<file path="src/rtl/hazard_flush_ctrl_if.sv">
// Hazard/flush handshake between the pipeline datapath (master) and the hazard sequencer (slave).
interface hazard_flush_ctrl_if #(
  parameter int unsigned CNT_W = 16
);
  logic             EX_MemRead;
  logic [4:0]       EX_Rt;
  logic [4:0]       ID_Rs;
  logic [4:0]       ID_Rt;
  logic             ID_UsesRt;
  logic             branch_taken;
  logic             jr_taken;
  logic             PCWrite;
  logic             IFIDWrite;
  logic             IFID_flush;
  logic             flush;
  logic             busy;
  logic [CNT_W-1:0] stall_count;
  logic [CNT_W-1:0] flush_count;

  modport master (
    output EX_MemRead, EX_Rt, ID_Rs, ID_Rt, ID_UsesRt, branch_taken, jr_taken,
    input  PCWrite, IFIDWrite, IFID_flush, flush, busy, stall_count, flush_count
  );

  modport slave (
    input  EX_MemRead, EX_Rt, ID_Rs, ID_Rt, ID_UsesRt, branch_taken, jr_taken,
    output PCWrite, IFIDWrite, IFID_flush, flush, busy, stall_count, flush_count
  );
endinterface

</file>
<file path="src/rtl/hazard_flush_ctrl.sv">
// Load-use stall and branch/JR flush sequencer for the 5-stage MIPS pipeline.
// Mealy outputs act on a hazard in the same cycle; a down-counter stretches multi-cycle penalties.
module hazard_flush_ctrl #(
  parameter int unsigned LOAD_STALL_CYCLES = 1,
  parameter int unsigned FLUSH_CYCLES      = 1,
  parameter int unsigned CNT_W             = 16
) (
  input logic                clk,
  input logic                reset,
  hazard_flush_ctrl_if.slave bus
);

  typedef enum logic [1:0] {
    StIdle  = 2'd0,
    StStall = 2'd1,
    StFlush = 2'd2
  } state_e;

  localparam logic [2:0] StallLoad  = 3'(LOAD_STALL_CYCLES - 1);
  localparam logic [2:0] FlushLoad  = 3'(FLUSH_CYCLES - 1);
  localparam bit         StallMulti = LOAD_STALL_CYCLES > 1;
  localparam bit         FlushMulti = FLUSH_CYCLES > 1;

  state_e           state_q, state_d;
  logic [2:0]       cnt_q, cnt_d;
  logic [CNT_W-1:0] stall_cnt_q, stall_cnt_d;
  logic [CNT_W-1:0] flush_cnt_q, flush_cnt_d;

  logic hazard, redirect;
  logic pc_write, ifid_write, ifid_flush, id_flush;

  // Register 0 is hard-wired, so a load targeting it never creates a dependency.
  assign hazard = bus.EX_MemRead && (bus.EX_Rt != 5'd0) &&
                  ((bus.EX_Rt == bus.ID_Rs) || (bus.ID_UsesRt && (bus.EX_Rt == bus.ID_Rt)));
  assign redirect = bus.branch_taken || bus.jr_taken;

  always_comb begin
    pc_write   = 1'b1;
    ifid_write = 1'b1;
    ifid_flush = 1'b0;
    id_flush   = 1'b0;
    state_d    = StIdle;
    cnt_d      = 3'd0;

    if (state_q == StFlush) begin
      // The ID instruction is being squashed, so a load-use hazard is irrelevant here.
      ifid_flush = 1'b1;
      id_flush   = 1'b1;
      if (redirect) begin
        cnt_d   = FlushLoad;
        state_d = StFlush;
      end else begin
        cnt_d   = cnt_q - 3'd1;
        state_d = (cnt_q <= 3'd1) ? StIdle : StFlush;
      end
    end else if (redirect) begin
      // The branch is older than any stalled instruction, so it preempts a stall.
      ifid_flush = 1'b1;
      id_flush   = 1'b1;
      if (FlushMulti) begin
        cnt_d   = FlushLoad;
        state_d = StFlush;
      end
    end else if (state_q == StStall) begin
      pc_write   = 1'b0;
      ifid_write = 1'b0;
      id_flush   = 1'b1;
      cnt_d      = cnt_q - 3'd1;
      state_d    = (cnt_q <= 3'd1) ? StIdle : StStall;
    end else if (hazard) begin
      pc_write   = 1'b0;
      ifid_write = 1'b0;
      id_flush   = 1'b1;
      if (StallMulti) begin
        cnt_d   = StallLoad;
        state_d = StStall;
      end
    end

    if (reset) begin
      pc_write   = 1'b0;
      ifid_write = 1'b0;
      ifid_flush = 1'b1;
      id_flush   = 1'b1;
    end
  end

  always_comb begin
    stall_cnt_d = stall_cnt_q;
    flush_cnt_d = flush_cnt_q;
    if (!pc_write && (stall_cnt_q != '1)) begin
      stall_cnt_d = stall_cnt_q + CNT_W'(1);
    end
    if (ifid_flush && (flush_cnt_q != '1)) begin
      flush_cnt_d = flush_cnt_q + CNT_W'(1);
    end
  end

  always_ff @(posedge clk) begin
    if (reset) begin
      state_q     <= StIdle;
      cnt_q       <= 3'd0;
      stall_cnt_q <= '0;
      flush_cnt_q <= '0;
    end else begin
      state_q     <= state_d;
      cnt_q       <= cnt_d;
      stall_cnt_q <= stall_cnt_d;
      flush_cnt_q <= flush_cnt_d;
    end
  end

  assign bus.PCWrite     = pc_write;
  assign bus.IFIDWrite   = ifid_write;
  assign bus.IFID_flush  = ifid_flush;
  assign bus.flush       = id_flush;
  assign bus.busy        = !reset && ((state_q == StStall) || (state_q == StFlush));
  assign bus.stall_count = stall_cnt_q;
  assign bus.flush_count = flush_cnt_q;

endmodule
</file>
<file path="src/flat_wrapper.sv">
// flat-port wrapper written by rule: the top's interface ports become plain ports
module hazard_flush_ctrl_flat 
#(
  parameter int unsigned LOAD_STALL_CYCLES = 1,
  parameter int unsigned FLUSH_CYCLES      = 1,
  parameter int unsigned CNT_W             = 16
)
  (clk, reset, bus_EX_MemRead, bus_EX_Rt, bus_ID_Rs, bus_ID_Rt, bus_ID_UsesRt, bus_branch_taken, bus_jr_taken, bus_PCWrite, bus_IFIDWrite, bus_IFID_flush, bus_flush, bus_busy, bus_stall_count, bus_flush_count);
  hazard_flush_ctrl_if #(.CNT_W(CNT_W)) bus_i ();
  input logic clk;
  input logic reset;
  input wire logic [$bits(bus_i.EX_MemRead)-1:0] bus_EX_MemRead;
  input wire logic [$bits(bus_i.EX_Rt)-1:0] bus_EX_Rt;
  input wire logic [$bits(bus_i.ID_Rs)-1:0] bus_ID_Rs;
  input wire logic [$bits(bus_i.ID_Rt)-1:0] bus_ID_Rt;
  input wire logic [$bits(bus_i.ID_UsesRt)-1:0] bus_ID_UsesRt;
  input wire logic [$bits(bus_i.branch_taken)-1:0] bus_branch_taken;
  input wire logic [$bits(bus_i.jr_taken)-1:0] bus_jr_taken;
  output wire logic [$bits(bus_i.PCWrite)-1:0] bus_PCWrite;
  output wire logic [$bits(bus_i.IFIDWrite)-1:0] bus_IFIDWrite;
  output wire logic [$bits(bus_i.IFID_flush)-1:0] bus_IFID_flush;
  output wire logic [$bits(bus_i.flush)-1:0] bus_flush;
  output wire logic [$bits(bus_i.busy)-1:0] bus_busy;
  output wire logic [$bits(bus_i.stall_count)-1:0] bus_stall_count;
  output wire logic [$bits(bus_i.flush_count)-1:0] bus_flush_count;
  assign bus_i.EX_MemRead = bus_EX_MemRead;
  assign bus_i.EX_Rt = bus_EX_Rt;
  assign bus_i.ID_Rs = bus_ID_Rs;
  assign bus_i.ID_Rt = bus_ID_Rt;
  assign bus_i.ID_UsesRt = bus_ID_UsesRt;
  assign bus_i.branch_taken = bus_branch_taken;
  assign bus_i.jr_taken = bus_jr_taken;
  assign bus_PCWrite = bus_i.PCWrite;
  assign bus_IFIDWrite = bus_i.IFIDWrite;
  assign bus_IFID_flush = bus_i.IFID_flush;
  assign bus_flush = bus_i.flush;
  assign bus_busy = bus_i.busy;
  assign bus_stall_count = bus_i.stall_count;
  assign bus_flush_count = bus_i.flush_count;
  hazard_flush_ctrl #(.LOAD_STALL_CYCLES(LOAD_STALL_CYCLES), .FLUSH_CYCLES(FLUSH_CYCLES), .CNT_W(CNT_W)) u_core (.clk(clk), .reset(reset), .bus(bus_i));
endmodule
</file>
<file path="config.mk">
export PLATFORM = ihp-sg13g2
export DESIGN_NAME = hazard_flush_ctrl_flat
export DESIGN_NICKNAME = d
export VERILOG_FILES = /design/src/rtl/hazard_flush_ctrl_if.sv /design/src/rtl/hazard_flush_ctrl.sv /design/src/flat_wrapper.sv
export SDC_FILE = /design/constraint.sdc
export NUM_CORES = 1
export LEC_CHECK = 0
export BUFFER_PORTS_ARGS = -buffer_cell sg13g2_buf_2
export CAP_MARGIN = 15
export CORE_AREA = 20 20 110 113
export CTS_CLUSTER_DIAMETER = 100
export CTS_CLUSTER_SIZE = 5
export DETAILED_ROUTE_END_ITERATION = 10
export DIE_AREA = 0 0 130 133
export PLACE_DENSITY = 0.73
export SETUP_SLACK_MARGIN = 0.15
export SYNTH_ARGS = -nofsm -noshare
export SYNTH_HDL_FRONTEND = slang
export SYNTH_SLANG_ARGS = --single-unit
export TNS_END_PERCENT = 5
</file>
<file path="constraint.sdc">
create_clock -name clk -period 1.25 [get_ports clk]
set_input_delay 0.1875 -clock clk [delete_from_list [all_inputs] [get_ports clk]]
set_output_delay 0.1875 -clock clk [all_outputs]
set_load 0.02 [all_outputs]
</file>
Word level (Yosys, flattened, before mapping)
Cells that the tools add are included.
{"block": "classes", "addsub": 3, "order_cmp": 1, "n_mux": 23, "eq_ne": 6, "n_reduce_logical": 12}
{"op": "16-bit by 1-bit adder with 16-bit output (second input constant)", "count": 2}
{"op": "16-bit inequality test (second input constant)", "count": 2}
{"op": "1-bit two-way mux", "count": 14}
{"op": "3-bit two-way mux", "count": 4}
{"op": "5-bit == test", "count": 2}
{"op": "2-bit two-way mux", "count": 5}
{"op": "1-bit logical AND", "count": 6}
{"op": "5-bit nonzero test", "count": 1}
{"op": "3-bit by 1-bit less-or-equal comparator with 1-bit output (second input constant)", "count": 1}
{"op": "1-bit logical OR", "count": 3}
{"op": "3-bit by 1-bit subtractor with 3-bit output (second input constant)", "count": 1}
{"op": "2-bit by 1-bit == test with 1-bit output (second input constant)", "count": 1}
{"op": "2-bit == test (second input constant)", "count": 1}
{"op": "1-bit logical NOT", "count": 2}
{"block": "word_totals", "input_bits": 21, "elab_cells": 49, "ff_bits": 37}

Longest topological paths before layout
Gate-level depths: netlist of the first run.
{"block": "depth", "word_depth": 11, "mapped_depth": 9, "mapped_depth_nobuf": 7}

Worst setup path after synthesis of the first run
OpenSTA, ideal clock, no wires.
{"block": "synth_timing", "path_kind": "register to register", "from": "register u_core.stall_cnt_q[0], in the netlist u_core.bus.stall_count[0]", "to": "register u_core.stall_cnt_q[12], in the netlist u_core.bus.stall_count[12]", "arrival_time_ps": 1234, "t_required_ps": 1128, "stages_incl_launch_ff": 7, "path_buffers": 0, "path_slack_ps": -106, "cell_sequence": "dfrbpq_1 > and4_1 > and3_1 > nand3_1 > a21oi_2 > and4_1 > mux2_1"}
{"block": "synth_via", "elab_chain_len": 2, "elab_cells_between_ends": 3}
{"element": "from (decl)", "line": "hazard_flush_ctrl.sv:26", "text": "logic [CNT_W-1:0] stall_cnt_q, stall_cnt_d;"}
{"element": "from (signal assigned)", "line": "hazard_flush_ctrl.sv:108", "text": "stall_cnt_q <= stall_cnt_d;"}
{"element": "branches (longest 2 deep; another with 16-bit by 1-bit adder with 16-bit output)"}
Parallel ways; which one is timed is not known.
A chain may end at the register's enable or synchronous reset.

Worst setup path in the final report of the first run
{"block": "layout_timing", "from": "input bus_EX_Rt[1]", "to": "output bus_PCWrite"}
{"block": "layout_via", "elab_chain_len": 9, "elab_cells_between_ends": 12}
{"element": "from (decl)", "line": "flat_wrapper.sv:13", "text": "input wire logic [$bits(bus_i.EX_Rt)-1:0] bus_EX_Rt;"}
{"element": "5-bit == test", "line": "hazard_flush_ctrl.sv:34", "text": "((bus.EX_Rt == bus.ID_Rs) || (bus.ID_UsesRt && (bus.EX_Rt == bus.ID_Rt)));"}
{"element": "1-bit logical AND", "line": "hazard_flush_ctrl.sv:34"}
{"element": "1-bit logical OR", "line": "hazard_flush_ctrl.sv:34"}
{"element": "1-bit logical AND *", "line": "hazard_flush_ctrl.sv:33", "text": "assign hazard = bus.EX_MemRead && (bus.EX_Rt != 5'd0) &&"}
{"element": "1-bit two-way mux *", "line": "hazard_flush_ctrl.sv:70", "text": "end else if (hazard) begin"}
{"element": "1-bit two-way mux *", "line": "hazard_flush_ctrl.sv:64", "text": "end else if (state_q == StStall) begin"}
{"element": "1-bit two-way mux *", "line": "hazard_flush_ctrl.sv:56", "text": "end else if (redirect) begin"}
{"element": "1-bit two-way mux *", "line": "hazard_flush_ctrl.sv:45", "text": "if (state_q == StFlush) begin"}
{"element": "1-bit two-way mux *", "line": "hazard_flush_ctrl.sv:80", "text": "if (reset) begin"}
{"element": "to (decl)", "line": "flat_wrapper.sv:19", "text": "output wire logic [$bits(bus_i.PCWrite)-1:0] bus_PCWrite;"}
Every way passes the cells marked *; elsewhere a longest branch is shown, timed or not.

==> impl_metrics.json, run 1 <==
{
  "grt_pass1_vias": 1996,
  "p_leak_uw": 0.1887,
  "netlist.area_leader.share_pct": 48.73,
  "viasPerCell": 5.005,
  "routed_wl_um": 7556,
  "rr_worst_depth": 7,
  "setup_total_negative_slack_ns": -0.02281,
  "ys_seq_area_share_pct": 48.73,
  "finalCritPeriodShare_pct": 100.9,
  "cts.sinks": 37,
  "cts_buffers": 9,
  "tightest_slew_ns": 0.1676,
  "grtUsageTotal_pct": 6.239,
  "hold_class": "in -> reg",
  "synth_area_um2": 3720,
  "antenna_left": 0,
  "max_cap_viol_count": 0,
  "via_count": 1867,
  "startpoint_type": "input port",
  "cp.depth": 10,
  "drt-wirelength-per-cell_um": 20.26,
  "slew_viol_final": 0,
  "n_fill_cell": 406,
  "pin_count": 58,
  "drc": 0,
  "yosysWarnings": 1,
  "timing.rr.start": "u_core.bus.stall_count[1]",
  "cpMaxStageDelayCell": "nor4_2",
  "cpPeakStageDelay_ns": 0.14,
  "p_per_area_nw_per_um2": 451.9,
  "crit_path_end_kind": "primary output",
  "synth_area_leaders": "dfrbpq_1 49%, nor2_1 5.9%, xor2_1 5.9%",
  "reg2reg_slack_ns": 0.01,
  "hold_viol": 0,
  "setup.worst_path.start": "bus_EX_Rt[1]",
  "arrival_ns": 1.07,
  "area_growth_pct": 40.59,
  "num_antenna_cells": 0,
  "nNetsFinal": 389,
  "hold_start": "reset",
  "cts-root-buf": "buf_4",
  "max_slew_margin_pct": 93.31,
  "setup_viol": 2,
  "die_x_um": 130,
  "synth.avg_cell_area_um2": 16.39,
  "postCtsHoldBufs": 0,
  "dpl_worst_slack_ns": -0.2096,
  "core_um2": 7804,
  "yosysMostFrequentCell": "dfrbpq_1",
  "reg2reg_to": "u_core.bus.stall_count[12]",
  "yosysTopAreaCell": "dfrbpq_1",
  "fanout_violations": 0,
  "fin_ws_ns": -0.01148,
  "drt_pass1_iterations": 4,
  "fmax_mhz": 792.7,
  "port_buffers": 57,
  "cp_cell_sequence": "buf_16 > buf_8 > nor4_2 > a21oi_2 > nand3b_1 > a21o_1 > buf_1 > nand2_2 > nor2_2 > buf_8",
  "hold_slack_ns": 0.1397,
  "synth_cells": 227,
  "cts.clk_slew.worst_paths_ns": 0.04,
  "clkLatencyLatePin_ns": 0.23,
  "first_iter_violations": 65,
  "crit_family": "simple AND/OR/NAND/NOR gates",
  "start_util_pct": 47.66,
  "finalPower_uw": 2363,
  "cts_tree": "done",
  "synth_ff_type": "dfrbpq_1",
  "synthTopCellsByCount": "37 x dfrbpq_1, 30 x nor2_1, 15 x a21oi_1, 15 x xor2_1, 14 x inv_1",
  "fin_crit_ns": 1.261,
  "grt_antenna_before_repair": 0,
  "violations": "negative setup slack",
  "drive_gt1_share_pct": 29.76,
  "crit_buf_inv": 4,
  "dpl.hpwl_um": 5990,
  "fin_skew_ns": 0.006226,
  "num_rows": 23,
  "critPathMaxFanout": 3,
  "synth-seq-cells": 37,
  "yosys.cell_types.count": 32,
  "critPathMostFrequentCell": "buf_8",
  "grt_max_degree": 9,
  "rsz0062_at_grt": "true",
  "grt_overflow": 0,
  "die-height_um": 133,
  "clockBufferDepth": 2,
  "worstPathRequired_ns": 1.06,
  "ir_drop_v": 0.008406,
  "htreeDepth": 3,
  "critPathKind": "in -> out",
  "cp-endpoint": "bus_PCWrite",
  "dieArea_um2": 17290,
  "grt_pass1_wl_um": 12100,
  "taps": 0,
  "status": "complete, but fails checks",
  "gp_congestion": 0.5917
}
==> timing repair <==
item                                    4_1_cts  5_1_grt
gates resized for setup                      26       10
hold endpoints to repair                      0        0
endpoints found under the setup margin       34       36
setup buffers                                 4        0
pin swaps                                    30       31
==> per-layer routing <==
layer	vias to the layer above	global-route usage (%)	wire length [um]
Metal1	1053	-	-
Metal2	797	16.72	4324
Metal3	17	9.303	3164
Metal4	0	0	68
Metal5	-	0	0
==> worst register-to-register path, stage by stage (launching register included) <==
cell and delay (ns):
dfrbpq_2 0.19, and4_1 0.17, and3_1 0.14, nand3_1 0.10
buf_1 0.09, a21oi_2 0.12, and4_1 0.17, mux2_1 0.15
==> cell families after synthesis <==
family	share of synthesized area, %
AND/OR/NAND/NOR	27.37
flip-flops	48.73
AO/OA/AOI/OAI	7.950
XOR/XNOR	9.756
buffers and inverters	4.049
multiplexers	1.951
other	0.1951
==> how the worst min path moves through the flow <==
stage	to	cells past startpoint	slack [ns]
final	u_core.state_q[0]	2	0.14
after global routing	u_core.state_q[0]	2	0.13
after CTS	u_core.state_q[0]	2	0.13
after detailed placement	u_core.cnt_q[0]	1	0.28
after global placement	u_core.cnt_q[0]	1	0.28
after floorplan	u_core.cnt_q[0]	1	0.26
==> registers in the layout (all words and copies together), names as in the netlist <==
name                    cells
u_core.cnt_q                3
u_core.bus.stall_count     16
u_core.bus.flush_count     16
u_core.state_q              2
==> layout by cell type (no fill, tap or decap), drive strengths merged, types with 4 or more instances in the layout <==
master and n:
buf 114, tiehi 37, dfrbpq 37, nor2 30, inv 17, a21oi 16
xor2 15, nand2 13, nand3 11, xnor2 10, nor3 10, o21ai 9
and2 7, and4 6, or3 6, nor2b 5, and3 5, nand4 4
mux2 4, nor4 4
==> area by class of cell <==
| type | count | area, um2 | share of cell area [%] |
|---|---|---|---|
| clock buffer | 13 | 159.7 | 3.053 |
| tie | 37 | 268.5 | 5.135 |
| sequential | 37 | 1834 | 35.08 |
| timing repair buffer | 101 | 999.7 | 19.12 |
| multi-input combinational | 168 | 1874 | 35.84 |
| clock inverter | 3 | 16.33 | 0.3123 |
| inverter | 14 | 76.20 | 1.457 |
==> stage by stage <==
step	std cells	instance area (um2)	utilization [%]
floorplan	263	4001	-
global placement	353	4754	60.92
finish	373	5229	67.01
global route	373	5229	67.01
CTS	373	5167	66.22
detailed placement	353	4754	60.92
==> power breakdown <==
part / switching, uW / total, uW / internal [uW]
Clock: 276 / 582 / 306
Combinational: 83.1 / 159 / 76.1
Sequential: 6.79 / 1620 / 1610
Total: 366 / 2360 / 2000
No activity file was read; power rests on OpenSTA's default activity.
==> run 2, diff against run 1 <==
REMOVE_ABC_BUFFERS = 1   (was unset)
==> impl_metrics.json, run 2 (synthesized netlist as in run 1, its figures left out) <==
{
  "dpl_worst_slack_ns": -0.1358,
  "setup_viol": 10,
  "critPathKind": "reg -> reg",
  "antenna_left": 0,
  "cts_buffers": 9,
  "clockBufferDepth": 2,
  "start_util_pct": 47.66,
  "ir_drop_v": 0.004536,
  "postCtsHoldBufs": 0,
  "num_antenna_cells": 0,
  "status": "complete, but fails checks",
  "cts_tree": "done",
  "hold_class": "in -> reg",
  "hold_viol": 0,
  "via_count": 1849,
  "cts-root-buf": "buf_4",
  "dieArea_um2": 17290,
  "die-height_um": 133,
  "cp_cell_sequence": "and4_1 > and3_1 > nand3_1 > a21oi_2 > and4_1 > mux2_1",
  "max_slew_margin_pct": 92.23,
  "crit_buf_inv": 0,
  "fmax_mhz": 780.9,
  "grt_pass1_wl_um": 11940,
  "die_x_um": 130,
  "cpMaxStageDelayCell": "dfrbpq_2",
  "p_leak_uw": 0.1932,
  "area_growth_pct": 37.61,
  "grt_antenna_before_repair": 0,
  "fin_ws_ns": -0.03064,
  "crit_family": "simple AND/OR/NAND/NOR gates",
  "reg2reg_to": "u_core.bus.stall_count[12]",
  "timing.rr.start": "u_core.bus.stall_count[2]",
  "n_fill_cell": 416,
  "grt_pass1_vias": 1937,
  "hold_start": "bus_jr_taken",
  "routed_wl_um": 7638,
  "htreeDepth": 3,
  "crit_path_end_kind": "register",
  "cts.clk_slew.worst_paths_ns": 0.04,
  "fin_crit_ns": 1.281,
  "drive_gt1_share_pct": 26.23,
  "startpoint_type": "register",
  "hold_slack_ns": 0.1785,
  "min_path_cells": 3,
  "dpl.hpwl_um": 6007,
  "final_cells": 366,
  "final_common_cell": "buf_2",
  "critPathMaxFanout": 4,
  "clkLatencyLatePin_ns": 0.22,
  "core_um2": 7804,
  "fin_skew_ns": 0.003333,
  "drt-wirelength-per-cell_um": 20.87,
  "nNetsFinal": 386,
  "viasPerCell": 5.052,
  "grtUsageTotal_pct": 6.180,
  "slew_viol_final": 0,
  "taps": 0,
  "final_cell_mix": "55 x buf_2, 37 x tiehi, 35 x dfrbpq_1",
  "cts.sinks": 37,
  "drc": 0,
  "drt_pass1_iterations": 4,
  "arrival_ns": 1.39,
  "placed_cells": 351,
  "worstPathRequired_ns": 1.36,
  "setup_total_negative_slack_ns": -0.1264,
  "first_iter_violations": 100,
  "p_per_area_nw_per_um2": 453.4,
  "max_cap_viol_count": 0,
  "rr_worst_depth": 6,
  "grt_overflow": 0,
  "reg2reg_slack_ns": -0.03,
  "violations": "negative setup slack",
  "grt_max_degree": 9,
  "fanout_violations": 0,
  "pin_count": 58,
  "port_buffers": 57,
  "num_rows": 23,
  "gp_congestion": 0.5258,
  "whs_endpoint": "u_core.state_q[0]",
  "finalCritPeriodShare_pct": 102.5,
  "tightest_slew_ns": 0.1949,
  "fin_util_pct": 65.59,
  "cpPeakStageDelay_ns": 0.20,
  "critPathMostFrequentCell": "and4_1",
  "rsz0062_at_grt": "true"
}
-- run 2: changes by cell type in the layout (fill, tap and decap cells not counted), sizes merged --
cell / before / now
buf: 114 / 107
-- run 2: worst max path at each step --
stage | from | to | slack [ns] | cells past startpoint
floorplan | u_core.bus.stall_count[0] | u_core.bus.stall_count[12] | -0.11 | 6
global placement | bus_EX_Rt[0] | u_core.bus.stall_count[9] | -0.11 | 10
CTS | u_core.bus.stall_count[0] | u_core.bus.stall_count[13] | 0.01 | 7
global route | u_core.bus.stall_count[2] | u_core.bus.stall_count[12] | -0.08 | 6
finish | u_core.bus.stall_count[2] | u_core.bus.stall_count[12] | -0.03 | 6
detailed placement | bus_EX_Rt[0] | u_core.bus.stall_count[8] | -0.14 | 9
-- run 2: layer usage --
layer   vias to the layer above  part of all wire [%]  wire length (um)  global-route usage (%)
Metal1                     1044                     -                 -                       -
Metal2                      787                    58              4426                   16.94
Metal3                       18                    41              3124                   8.941
Metal4                        0                   1.1                87                       0
Metal5                        -                     0                 0                       0
-- run 2: worst reg2reg max path: cells and delay by family, from the launching register on --
| family | cells | stage delay (ns) |
|---|---|---|
| DFF | 1 | 0.20 |
| and+or+nand+nor | 4 | 0.66 |
| muxes | 1 | 0.16 |
| AOI/OAI and AO/OA | 1 | 0.15 |
-- run 2: cell type report --
class | count | area, um2 | area share [%]
inverter | 14 | 76.20 | 1.489
clock inverter | 3 | 16.33 | 0.3190
multi-input combinational | 168 | 1831 | 35.77
sequential | 37 | 1816 | 35.48
timing repair buffer | 98 | 979.8 | 19.14
tie | 37 | 268.5 | 5.246
clock buffer | 9 | 130.6 | 2.552
-- run 2: power breakdown --
part           internal, uW  switching, uW
registers              1610           2.77
clock network           271            274
logic                  76.0           86.5
total                  1960            363
-- run 2: metrics by stage --
| step | area [um2] | total power, uW |
|---|---|---|
| 4_1_cts | 4942 | 2328 |
| 3_5_place_dp | 4705 | 1768 |
| 6_report | 5118 | 2321 |
| 3_3_place_gp | 4705 | 1766 |
| 5_1_grt | 5118 | 2402 |
| 2_1_floorplan | 3906 | 1697 |
-- run 2: what timing repair did --
| action | CTS | global route |
|---|---|---|
| setup buffers | 2 | 1 |
| pin swaps | 7 | 30 |
| resized for setup | 10 | 24 |
| setup endpoints to repair | 34 | 36 |
==> run 3, diff against run 2 <==
--- a/config.mk
+++ b/config.mk
@@ -9,3 +9,5 @@
 export CAP_MARGIN = 15
-export CORE_AREA = 20 20 110 113
+export CELL_PAD_IN_SITES_DETAIL_PLACEMENT = 0
+export CELL_PAD_IN_SITES_GLOBAL_PLACEMENT = 1
+export CORE_AREA = 20 20 120 123
 export CTS_CLUSTER_DIAMETER = 100
@@ -13,4 +15,4 @@
 export DETAILED_ROUTE_END_ITERATION = 10
-export DIE_AREA = 0 0 130 133
-export PLACE_DENSITY = 0.73
+export DIE_AREA = 0 0 140 143
+export PLACE_DENSITY = 0.75
 export REMOVE_ABC_BUFFERS = 1
--- a/constraint.sdc
+++ b/constraint.sdc
@@ -3,2 +3,2 @@
 set_output_delay 0.1875 -clock clk [all_outputs]
-set_load 0.02 [all_outputs]
+set_load 0.01 [all_outputs]
==> impl_metrics.json, run 3 (synthesized netlist as in run 1, its figures left out) <==
{
  "via_count": 1872,
  "arrival_ns": 1.37,
  "dpl_worst_slack_ns": -0.1445,
  "crit_buf_inv": 3,
  "final_cell_mix": "61 x buf_2, 44 x buf_1, 37 x dfrbpq_1, 37 x tiehi, 27 x nor2_1",
  "hold_slack_ns": 0.1728,
  "critPathMaxFanout": 8,
  "slew_viol_final": 0,
  "p_leak_uw": 0.3132,
  "max_slew_margin_pct": 93.36,
  "n_fill_cell": 607,
  "core_um2": 9812,
  "critPathMostFrequentCell": "a21o_1",
  "fin_util_pct": 51.42,
  "taps": 0,
  "cpMaxStageDelayCell": "nor4_1",
  "fin_ws_ns": -0.01891,
  "dpl.hpwl_um": 6080,
  "power.internal_uw": 1945,
  "rsz0062_at_grt": "true",
  "p_sw_share_pct": 15.33,
  "status": "complete, but fails checks",
  "violations": "negative setup slack",
  "clockBufferDepth": 2,
  "grt_antenna_before_repair": 0,
  "postCtsHoldBufs": 0,
  "grt_pass1_wl_um": 11920,
  "clkLatencyLatePin_ns": 0.22,
  "final_common_cell": "buf_2",
  "grt_pass1_vias": 1956,
  "gp_congestion": 0.4887,
  "fmax_mhz": 788.1,
  "grtUsageTotal_pct": 5.364,
  "drive_gt1_share_pct": 24.00,
  "antenna_left": 0,
  "worstPathRequired_ns": 1.35,
  "placed_cells": 355,
  "drt-wirelength-per-cell_um": 20.37,
  "power.switching_uw": 352.0,
  "cts.clk_slew.worst_paths_ns": 0.04,
  "pin_count": 58,
  "viasPerCell": 4.992,
  "fin_crit_ns": 1.269,
  "hold_viol": 0,
  "grt_overflow": 0,
  "nNetsFinal": 395,
  "finalCritPeriodShare_pct": 101.5,
  "cpPeakStageDelay_ns": 0.18,
  "area_growth_pct": 35.66,
  "htreeDepth": 3,
  "startpoint_type": "input port",
  "critPathKind": "in -> reg",
  "die_x_um": 140,
  "tightest_slew_ns": 0.1666,
  "p_clk_share_pct": 23.6,
  "cts-root-buf": "buf_4",
  "crit_path_end_kind": "register",
  "start_util_pct": 37.91,
  "finalPower_uw": 2297,
  "first_iter_violations": 62,
  "cts.sinks": 37,
  "fin_skew_ns": 0.004186,
  "final_cells": 375,
  "num_rows": 26,
  "cts_buffers": 9,
  "hold_class": "in -> reg",
  "max_cap_viol_count": 0,
  "combPwrFrac_pct": 6.1,
  "fanout_violations": 0,
  "drt_pass1_iterations": 4,
  "num_antenna_cells": 0,
  "cp_cell_sequence": "buf_2 > xor2_1 > nor4_1 > a22oi_1 > a21o_1 > buf_1 > a21o_1 > buf_8 > or3_1 > a21oi_1",
  "cts_tree": "done",
  "routed_wl_um": 7640,
  "port_buffers": 57,
  "drc": 0,
  "p_per_area_nw_per_um2": 455.2,
  "ir_drop_v": 0.004931,
  "setup_viol": 5,
  "die-height_um": 143,
  "dieArea_um2": 20020,
  "grt_max_degree": 9,
  "crit_family": "compound AO/OA/AOI/OAI gates",
  "seqPwrFrac_pct": 70.2
}
## run 3: stage by stage
step | TNS (ns) | area [um2]
after floorplan | -0.4015 | 3906
after global placement | -1.926 | 4754
after detailed placement | -2.044 | 4754
after CTS | 0 | 4971
after global routing | -0.8467 | 5046
final | -0.05234 | 5046
## run 3: routing by layer
layer   global-route usage (%)  routed length, um
Metal2                   14.93               4489
Metal5                       0                  0
Metal3                   7.573               3017
Metal4                       0                133
## run 3: cell type report
type / instances / area (um2) / share of cell area, %
multi-input combinational: 168 / 1822 / 36.10
timing repair buffer: 107 / 919.9 / 18.23
clock buffer: 9 / 130.6 / 2.589
clock inverter: 3 / 16.33 / 0.3236
sequential: 37 / 1813 / 35.92
inverter: 14 / 76.20 / 1.510
tie: 37 / 268.5 / 5.322
## run 3: repair_timing
item | 4_1_cts | 5_1_grt
hold endpoints to repair | 0 | 0
setup buffers | 6 | 2
pin swaps | 6 | 19
setup endpoints to repair | 35 | 36
resized for setup | 5 | 13
gates cloned | 0 | 0
## run 3: worst paths after layout
| kind | start | endpoint | slack, ns | cells past startpoint |
|---|---|---|---|---|
| worst max register to register | u_core.bus.stall_count[3] | u_core.bus.stall_count[2] | 0.03 | 8 |
| worst min-delay path | bus_jr_taken | u_core.state_q[0] | 0.17 | 3 |
| worst min register to register | u_core.cnt_q[0] | u_core.cnt_q[0] | 0.29 | 1 |
| worst max-delay path | bus_EX_Rt[0] | u_core.bus.stall_count[2] | -0.02 | 10 |
## run 3: power by group through the flow
| stage | clock, uW | combinational, uW | sequential, uW |
|---|---|---|---|
| 2_1_floorplan | 0 | 53.2 | 1640 |
| 3_3_place_gp | 0 | 132 | 1630 |
| 3_5_place_dp | 0 | 134 | 1630 |
| 4_1_cts | 568 | 138 | 1610 |
| 5_1_grt | 609 | 159 | 1610 |
| 6_report | 543 | 141 | 1610 |
## run 3: worst reg2reg max path, stage delays in order (launching register included)
cell      delay, ns
dfrbpq_1       0.19
and4_1         0.17
and3_1         0.15
nand3_1        0.13
nor2_1         0.09
a21o_1         0.12
buf_8          0.10
o21ai_1        0.06
a21oi_1        0.08
